[src/rtl/control_sequencer.sv]
// rtl/control_sequencer.sv - fetch/decode/execute control FSM with program counter
// Defining SINGLE_STEP_EN adds i_step, so that each pulse releases exactly one fetch.
module control_sequencer #(
   parameter int              PC_W     = 8,
   parameter logic [PC_W-1:0] RESET_PC = '0
) (
   input  logic            i_clk,
   input  logic            i_rst,
   input  logic            i_run,
`ifdef SINGLE_STEP_EN
   input  logic            i_step,
`endif
   input  logic [22:0]     i_mem_data,
   input  logic            i_mem_ack,
   output logic            o_mem_req,
   output logic [PC_W-1:0] o_pc,
   output logic [22:0]     o_ir,
   output logic [4:0]      o_state,
   output logic [1:0]      o_alu_op,
   output logic            o_instr_done,
   output logic            o_illegal,
   output logic            o_halted
);

   typedef enum logic [3:0] {
      S_FETCH, S_WAIT, S_DECODE, S_LOAD, S_MOV, S_AR_A, S_AR_B, S_AR_WB, S_HALT
   } fsm_t;

   localparam logic [2:0] OP_NOP  = 3'b000;
   localparam logic [2:0] OP_LOAD = 3'b001;
   localparam logic [2:0] OP_MOV  = 3'b010;
   localparam logic [2:0] OP_ADD  = 3'b011;
   localparam logic [2:0] OP_SUB  = 3'b100;
   localparam logic [2:0] OP_HALT = 3'b111;

   localparam logic [4:0] ST_IDLE  = 5'b00000;
   localparam logic [4:0] ST_LOAD  = 5'b00001;
   localparam logic [4:0] ST_MOV   = 5'b00010;
   localparam logic [4:0] ST_AR_A  = 5'b00011;
   localparam logic [4:0] ST_AR_B  = 5'b00100;
   localparam logic [4:0] ST_AR_WB = 5'b00101;

   localparam logic [PC_W-1:0] PC_ONE = {{(PC_W-1){1'b0}}, 1'b1};

   fsm_t            r_fsm;
   logic            r_mem_req;
   logic [PC_W-1:0] r_pc;
   logic [22:0]     r_ir;
   logic [4:0]      r_state;
   logic [1:0]      r_alu_op;
   logic            r_instr_done;
   logic            r_illegal;
   logic            r_halted;

   logic            w_go;
   logic [2:0]      w_ack_op;
   logic            w_ack_illegal;

`ifdef SINGLE_STEP_EN
   assign w_go = i_run & i_step;
`else
   assign w_go = i_run;
`endif

   // NOP and illegal opcodes finish in DECODE, so their pulses are
   // decided from the incoming word at the ack edge.
   assign w_ack_op      = i_mem_data[22:20];
   assign w_ack_illegal = (w_ack_op == 3'b101) || (w_ack_op == 3'b110);

   always_ff @(posedge i_clk) begin
      if (i_rst) begin
         r_fsm        <= S_FETCH;
         r_mem_req    <= 1'b0;
         r_pc         <= RESET_PC;
         r_ir         <= '0;
         r_state      <= ST_IDLE;
         r_alu_op     <= 2'b00;
         r_instr_done <= 1'b0;
         r_illegal    <= 1'b0;
         r_halted     <= 1'b0;
      end else begin
         r_instr_done <= 1'b0;
         r_illegal    <= 1'b0;
         case (r_fsm)
            S_FETCH: begin
               r_state <= ST_IDLE;
               if (w_go) begin
                  r_mem_req <= 1'b1;
                  r_fsm     <= S_WAIT;
               end
            end
            S_WAIT: begin
               if (i_mem_ack) begin
                  r_ir         <= i_mem_data;
                  r_pc         <= r_pc + PC_ONE;
                  r_mem_req    <= 1'b0;
                  r_instr_done <= (w_ack_op == OP_NOP) || w_ack_illegal;
                  r_illegal    <= w_ack_illegal;
                  r_fsm        <= S_DECODE;
               end
            end
            S_DECODE: begin
               case (r_ir[22:20])
                  OP_LOAD: begin
                     r_state      <= ST_LOAD;
                     r_instr_done <= 1'b1;
                     r_fsm        <= S_LOAD;
                  end
                  OP_MOV: begin
                     r_state      <= ST_MOV;
                     r_instr_done <= 1'b1;
                     r_fsm        <= S_MOV;
                  end
                  OP_ADD, OP_SUB: begin
                     r_state <= ST_AR_A;
                     r_fsm   <= S_AR_A;
                  end
                  OP_HALT: begin
                     r_halted <= 1'b1;
                     r_fsm    <= S_HALT;
                  end
                  default: r_fsm <= S_FETCH;
               endcase
            end
            S_AR_A: begin
               r_state  <= ST_AR_B;
               r_alu_op <= (r_ir[22:20] == OP_SUB) ? 2'b01 : 2'b00;
               r_fsm    <= S_AR_B;
            end
            S_AR_B: begin
               r_state      <= ST_AR_WB;
               r_instr_done <= 1'b1;
               r_fsm        <= S_AR_WB;
            end
            S_LOAD, S_MOV, S_AR_WB: begin
               r_state <= ST_IDLE;
               r_fsm   <= S_FETCH;
            end
            S_HALT: begin
               r_state   <= ST_IDLE;
               r_mem_req <= 1'b0;
            end
            default: r_fsm <= S_FETCH;
         endcase
      end
   end

   assign o_mem_req    = r_mem_req;
   assign o_pc         = r_pc;
   assign o_ir         = r_ir;
   assign o_state      = r_state;
   assign o_alu_op     = r_alu_op;
   assign o_instr_done = r_instr_done;
   assign o_illegal    = r_illegal;
   assign o_halted     = r_halted;

endmodule

[config.mk]
export PLATFORM = asap7
export DESIGN_NAME = control_sequencer
export DESIGN_NICKNAME = d
export VERILOG_FILES = /design/src/rtl/control_sequencer.sv
export SDC_FILE = /design/constraint.sdc
export NUM_CORES = 1
export LEC_CHECK = 0
export BUFFER_PORTS_ARGS = -buffer_cell BUFx2_ASAP7_75t_R
export CAP_MARGIN = 5
export CELL_PAD_IN_SITES_DETAIL_PLACEMENT = 1
export CELL_PAD_IN_SITES_GLOBAL_PLACEMENT = 1
export CORE_MARGIN = 1.2
export CORE_UTILIZATION = 43
export CORNER = BC
export DETAILED_ROUTE_END_ITERATION = 10
export PLACE_DENSITY = 0.84
export SYNTH_ARGS = -nofsm -noshare
export SYNTH_HDL_FRONTEND = slang
export SYNTH_SLANG_ARGS = --single-unit
[constraint.sdc]
# times in ps, capacitances in fF
create_clock -name i_clk -period 480 [get_ports i_clk]
set_clock_uncertainty 20 [all_clocks]
set_input_delay 24 -clock i_clk [delete_from_list [all_inputs] [get_ports i_clk]]
set_output_delay 24 -clock i_clk [all_outputs]
set_load 0.5 [all_outputs]
==> impl_metrics.ini, run 1 <==
[outcome]
status = finished, final reports clean

[synthesis]
avgSynthCellArea_sq_um = 0.126
syn_area_sq_um = 29.9
synth_warnings = 1
synth_area_leaders = DFFHQNx1 42%, OA211x2 11%, OR2x2 7.0%, INVx1 6.9%, NAND2x1 2.9%
syn_inst = 238
netlist.area_leader.share_pct = 41.9
synth_cell_types = 29
ys_seq_elements = 43
yosys.area.top_type = DFFHQNx1
ys_seq_area_share_pct = 41.9

[cts]
root_buffer = BUFx2
ctsResizeCount = 0
post-cts-setup-buffers = 0
htreeDepth = 2
numCtsBuffers = 5
clockBufferDepth = 2
path_clk_slew_ps = 31
cts_tree = built
ctsHoldBuffers = 32
clock_latency_ps = 41
cts_sinks = 43

[min_path]
hold_start = i_mem_ack
holdPathEnd = r_fsm[0]
hp-class = in -> reg
holdPathStages = 4

[timing]
min_period_ps = 270
hold_violations = 0
slew_viol_final = 0
relSlewSlack_pct = 53.8
finalSetupViolations = 0
grt_setup_unrepaired = false
setup_tns_ps = 0
fin_crit_sh_pct = 56.3
whs_ps = 1.49
fmax_ghz = 3.70
worst_pin_slew_ps = 148
fin_ws_ps = 210

[job]
maxCapViolations = 0

[worst_setup_path]
cp.arrival_ps = 284
path_max_fanout = 31
r2r_start = r_fsm[3]
reg2reg_to = o_illegal
required_ps = 494
crit_type = reg -> reg
rrSetupSlack_ps = 210
reg2reg_depth = 6
crit_path_start_kind = flip-flop
crit_path_end_kind = flip-flop

[placement]
pre_cts_ws_ps = 218
hpwl_microns = 472
placedCellCount = 348
port_buffers = 65
gp_congestion = 0.529

[layout]
utilization_pct = 56.9
nets = 354
stdcell_count = 388
diodes = 0
area_growth_pct = 27.3
drive_gt1_share_pct = 52.7

[die]
io_pins = 69
die_w_microns = 10.7
start_util_pct = 44.7
coreArea_sq_um = 66.9
die_area_sq_um = 115
std_cell_rows = 30
die_y_microns = 10.7

[drt]
drtIter0Drc = 27
routed_wl_microns = 653
dr.pass1.iters = 3
postRouteAntennaNets = 0
vias = 2344
drc_errors = 0
wire_per_inst_microns = 1.68
vias_per_cell = 6.04

[global_route]
grt_pass1_vias = 2366
grt_max_degree = 37
grt_pass1_wl_microns = 1070
grt_overflow = 0
grt_util_all_layers_pct = 7.21

[pwr]
max-vdd-ir-drop_uv = 2060
p_leak_nw = 24.1
power_density_mw_per_mm2 = 8030
through the flow:
stage	total power (W)	area (sq um)
detailed placement	0.000226	35.0
global placement	0.000225	35.0
finish	0.000306	38.1
floorplan	0.000211	30.0
global route	0.000314	38.1
CTS	0.000306	38.1
kinds of logic after synthesis:
family / after synthesis / synth area share (%)
flip-flops: 43 / 41.9
buffers and inverters: 65 / 12.2
XOR/XNOR: 4 / 2.15
AO/OA/AOI/OAI: 55 / 21.5
AND/OR/NAND/NOR: 70 / 22.1
other: 1 / 0.146
layout make-up:
| class | count | area, sq um |
|---|---|---|
| fill | 522 | 28.9 |
| tap | 60 | 1.75 |
| multi-input combinational | 129 | 13.7 |
| clock inverter | 2 | 0.175 |
| timing repair buffer | 98 | 7.16 |
| clock buffer | 6 | 0.598 |
| sequential | 43 | 12.5 |
| inverter | 47 | 2.06 |
| tie | 3 | 0.131 |
how the worst max path moves through the flow:
stage                         from         to  cells past startpoint
after floorplan           r_fsm[2]   o_ir[15]                      6
after global placement    r_fsm[3]    o_ir[0]                      5
after detailed placement  r_fsm[2]    o_ir[1]                      5
after CTS                 r_fsm[3]  o_illegal                      6
after global routing      r_fsm[3]  o_illegal                      6
final                     r_fsm[3]  o_illegal                      6
registers in the layout, summed over array words and instances, names as in the netlist:
| name | count |
|---|---|
| o_ir | 23 |
| o_pc | 8 |
| r_fsm | 4 |
| o_state | 3 |
| o_alu_op | 1 |
| o_halted | 1 |
| o_illegal | 1 |
| o_instr_done | 1 |
| o_mem_req | 1 |
cell usage after synthesis:
cell type  count
AND2x2         5
AND3x1         6
AND4x1         2
AO21x1         6
AO221x1        1
AO22x1         2
AO32x1         2
AOI211x1       2
AOI21x1        4
AOI221x1       1
BUFx2         10
BUFx3          5
BUFx6f         3
DFFHQNx1      43
INVx1         47
NAND2x1       10
NAND3x2        1
NOR2x1         7
NOR3x1         1
OA211x2       27
OA21x2         6
OAI21x1        4
OR2x2         24
OR3x1          4
OR4x1          8
OR5x1          2
TIELOx1        1
XNOR2x2        3
XOR2x2         1
per-layer routing:
layer / up-vias / wire, microns / track usage (%)
M1: 953 / - / -
M4: 47 / 53 / 2.96
M3: 126 / 318 / 15.0
M7: - / 0 / 0
M5: 0 / 36 / 2.26
M6: 0 / 0 / 0
M2: 1218 / 244 / 14.8
where the power goes:
group | switching [W] | internal [W] | leakage (nW) | total, W
clock | 0.0000479 | 0.0000315 | 0.576 | 0.0000794
sequential | 0.00000802 | 0.000150 | 7.06 | 0.000158
combinational | 0.0000302 | 0.0000384 | 16.5 | 0.0000685
cell usage in the layout, fill, tap and decap left out, drive strengths merged, types with 2 or more instances in the layout:
cell type and count:
NOR2 7, OAI21 4, OR5 2, AO32 2, AND4 2, OR3 4, AND2 5, DFFHQN 43
AND3 6, OR4 8, XNOR2 3, INV 49, NAND2 10, OA211 27, OR2 24, OA21 6
TIELO 3, AO21 6, BUF 104, AOI21 4, AOI211 2, AO22 2
worst max-delay path: stages (launching register included):
cell      delay (ps)
DFFHQNx1          67
NAND3x2           16
OR3x1             23
BUFx3             27
INVx1             59
AND4x1            30
BUFx2             14
(Power assumes the default switching activity.)
==> inputs of run 2 (changes only) <==
Settings changed: CORE_UTILIZATION 43 to 40, PLACE_DENSITY 0.84 to 0.79.
Clock period 480 ps to 251 ps, I/O delays scaled along.
==> run 2 against run 1 <==
  * Critical path depth down 1
  * Die area grew 5.8%
  * Combinational power is 120% higher
  * Highest routed layer unchanged
==> impl_metrics.ini, run 2 (same netlist as run 1, synthesis figures left out) <==
[outcome]
status = finished, final reports clean

[placement]
hpwl_microns = 481
port_buffers = 65
gp_congestion = 0.578
pre_cts_ws_ps = 34.9

[job]
maxCapViolations = 0

[worst_setup_path]
cp.arrival_ps = 242
r2r_start = r_fsm[2]
max_stage_delay_ps = 64
crit_path_start_kind = flip-flop
crit_chain = NAND3x2 > OR3x1 > INVx1 > AND4x1 > BUFx2
crit_type = reg -> reg
required_ps = 266
worst_path_max_delay_cell = DFFHQNx1
path_max_fanout = 21
reg2reg_depth = 5
crit_path_end_kind = flip-flop
cp-startpoint = r_fsm[2]

[layout]
area_growth_pct = 37.8
final_common_cell = BUFx2
fillers = 573
most-common-layout-cells = 130 x BUFx2, 47 x INVx1, 43 x DFFHQNx1, 27 x OA211x2, 24 x OR2x2
largest_register_ffs = 23
multi_input_area_sq_um = 13.7
diodes = 0
nets = 386
drive_gt1_share_pct = 56.9
seq_area_sq_um = 12.5

[die]
start_util_pct = 41.6
die_area_sq_um = 122
std_cell_rows = 31
die_y_microns = 11.0
io_pins = 69
die_w_microns = 11.0
coreArea_sq_um = 71.9

[pwr]
p_leak_nw = 26.6
power_density_mw_per_mm2 = 17000
max-vdd-ir-drop_uv = 5120

[cts]
root_buffer = BUFx2
path_clk_slew_ps = 32
cts_sinks = 43
numCtsBuffers = 5
cts_tree = built
htreeDepth = 2
clock_latency_ps = 42
clockBufferDepth = 2

[global_route]
grt_overflow = 0
grt_max_degree = 31
grt_pass1_vias = 2581
grt_util_all_layers_pct = 7.75
grt_pass1_wl_microns = 1230

[drt]
dr.pass1.iters = 4
vias = 2512
postRouteAntennaNets = 0
wire_per_inst_microns = 1.83
drtIter0Drc = 49
drc_errors = 0
vias_per_cell = 5.95
routed_wl_microns = 771

[timing]
finalSetupViolations = 0
setup_tns_ps = 0
fin_ws_ps = 23.7
fmax_ghz = 4.40
worst_pin_slew_ps = 108
hold_violations = 0
grt_setup_unrepaired = false
slew_viol_final = 0
relSlewSlack_pct = 66.3
min_period_ps = 227
fin_crit_sh_pct = 90.6

[min_path]
hp-class = in -> reg
holdPathStages = 5
hold_start = i_mem_data[20]
run 2: cell types whose count changed in the layout (fill, tap and decap cells not counted):
| cell | before | now |
|---|---|---|
| BUFx3 | 1 | 5 |
| BUFx2 | 102 | 130 |
| BUFx24 | 0 | 2 |
| INVx3 | 1 | 0 |
| INVx5 | 1 | 0 |
run 2: final cells by class:
| cell class | instances | share of cell area (%) |
|---|---|---|
| inverters | 47 | 4.99 |
| tie cells | 3 | 0.318 |
| flip-flops and latches | 43 | 30.4 |
| multi-input cells | 129 | 33.1 |
| repair buffers | 130 | 23.2 |
| well taps | 62 | 4.39 |
| clock buffers | 8 | 3.57 |
run 2: timing repair:
action | CTS | global route
setup buffers | 0 | 0
hold buffers | 59 | 1
resized for setup | 0 | 0
endpoints found under the hold margin | 35 | 1
run 2: worst paths after layout:
| path | end | slack [ps] |
|---|---|---|
| setup / recovery | o_illegal | 24 |
| setup reg to reg | o_illegal | 24 |
| hold reg to reg | o_state[0] | 22 |
| hold / removal | o_illegal | 3 |
run 2: metal layers:
layer	wire [microns]	vias up	share of wire, %	track usage (%)
M1	-	1017	-	-
M2	270	1303	35	14.6
M3	403	144	52	16.8
M4	59	48	7.7	3.17
M5	39	0	5.1	2.98
M6	0	0	0	0
M7	0	-	0	0
run 2: report_power, final:
part | switching [W] | internal [W] | total (W)
combinational | 0.0000675 | 0.0000837 | 0.000151
clock | 0.0000907 | 0.000160 | 0.000251
sequential | 0.0000111 | 0.000287 | 0.000298
run 2: worst max-delay path: cells and delay by family (launching register included):
kind | cells | cell delay [ps]
buf+inv | 2 | 58
flops | 1 | 64
simple gates | 3 | 71
run 2: per-stage QoR:
stage / total power (W) / hold WS (ps) / util (%) / instances / cell area (sq um)
floorplan: 0.000404 / -7.90 / - / 240 / 30.0
global placement: 0.000434 / 8.54 / 49.2 / 354 / 35.4
detailed placement: 0.000436 / 8.91 / 49.2 / 354 / 35.4
CTS: 0.000699 / 0.114 / 57.3 / 421 / 41.1
global route: 0.000719 / 2.05 / 57.4 / 422 / 41.2
finish: 0.000700 / 3.17 / 57.4 / 422 / 41.2
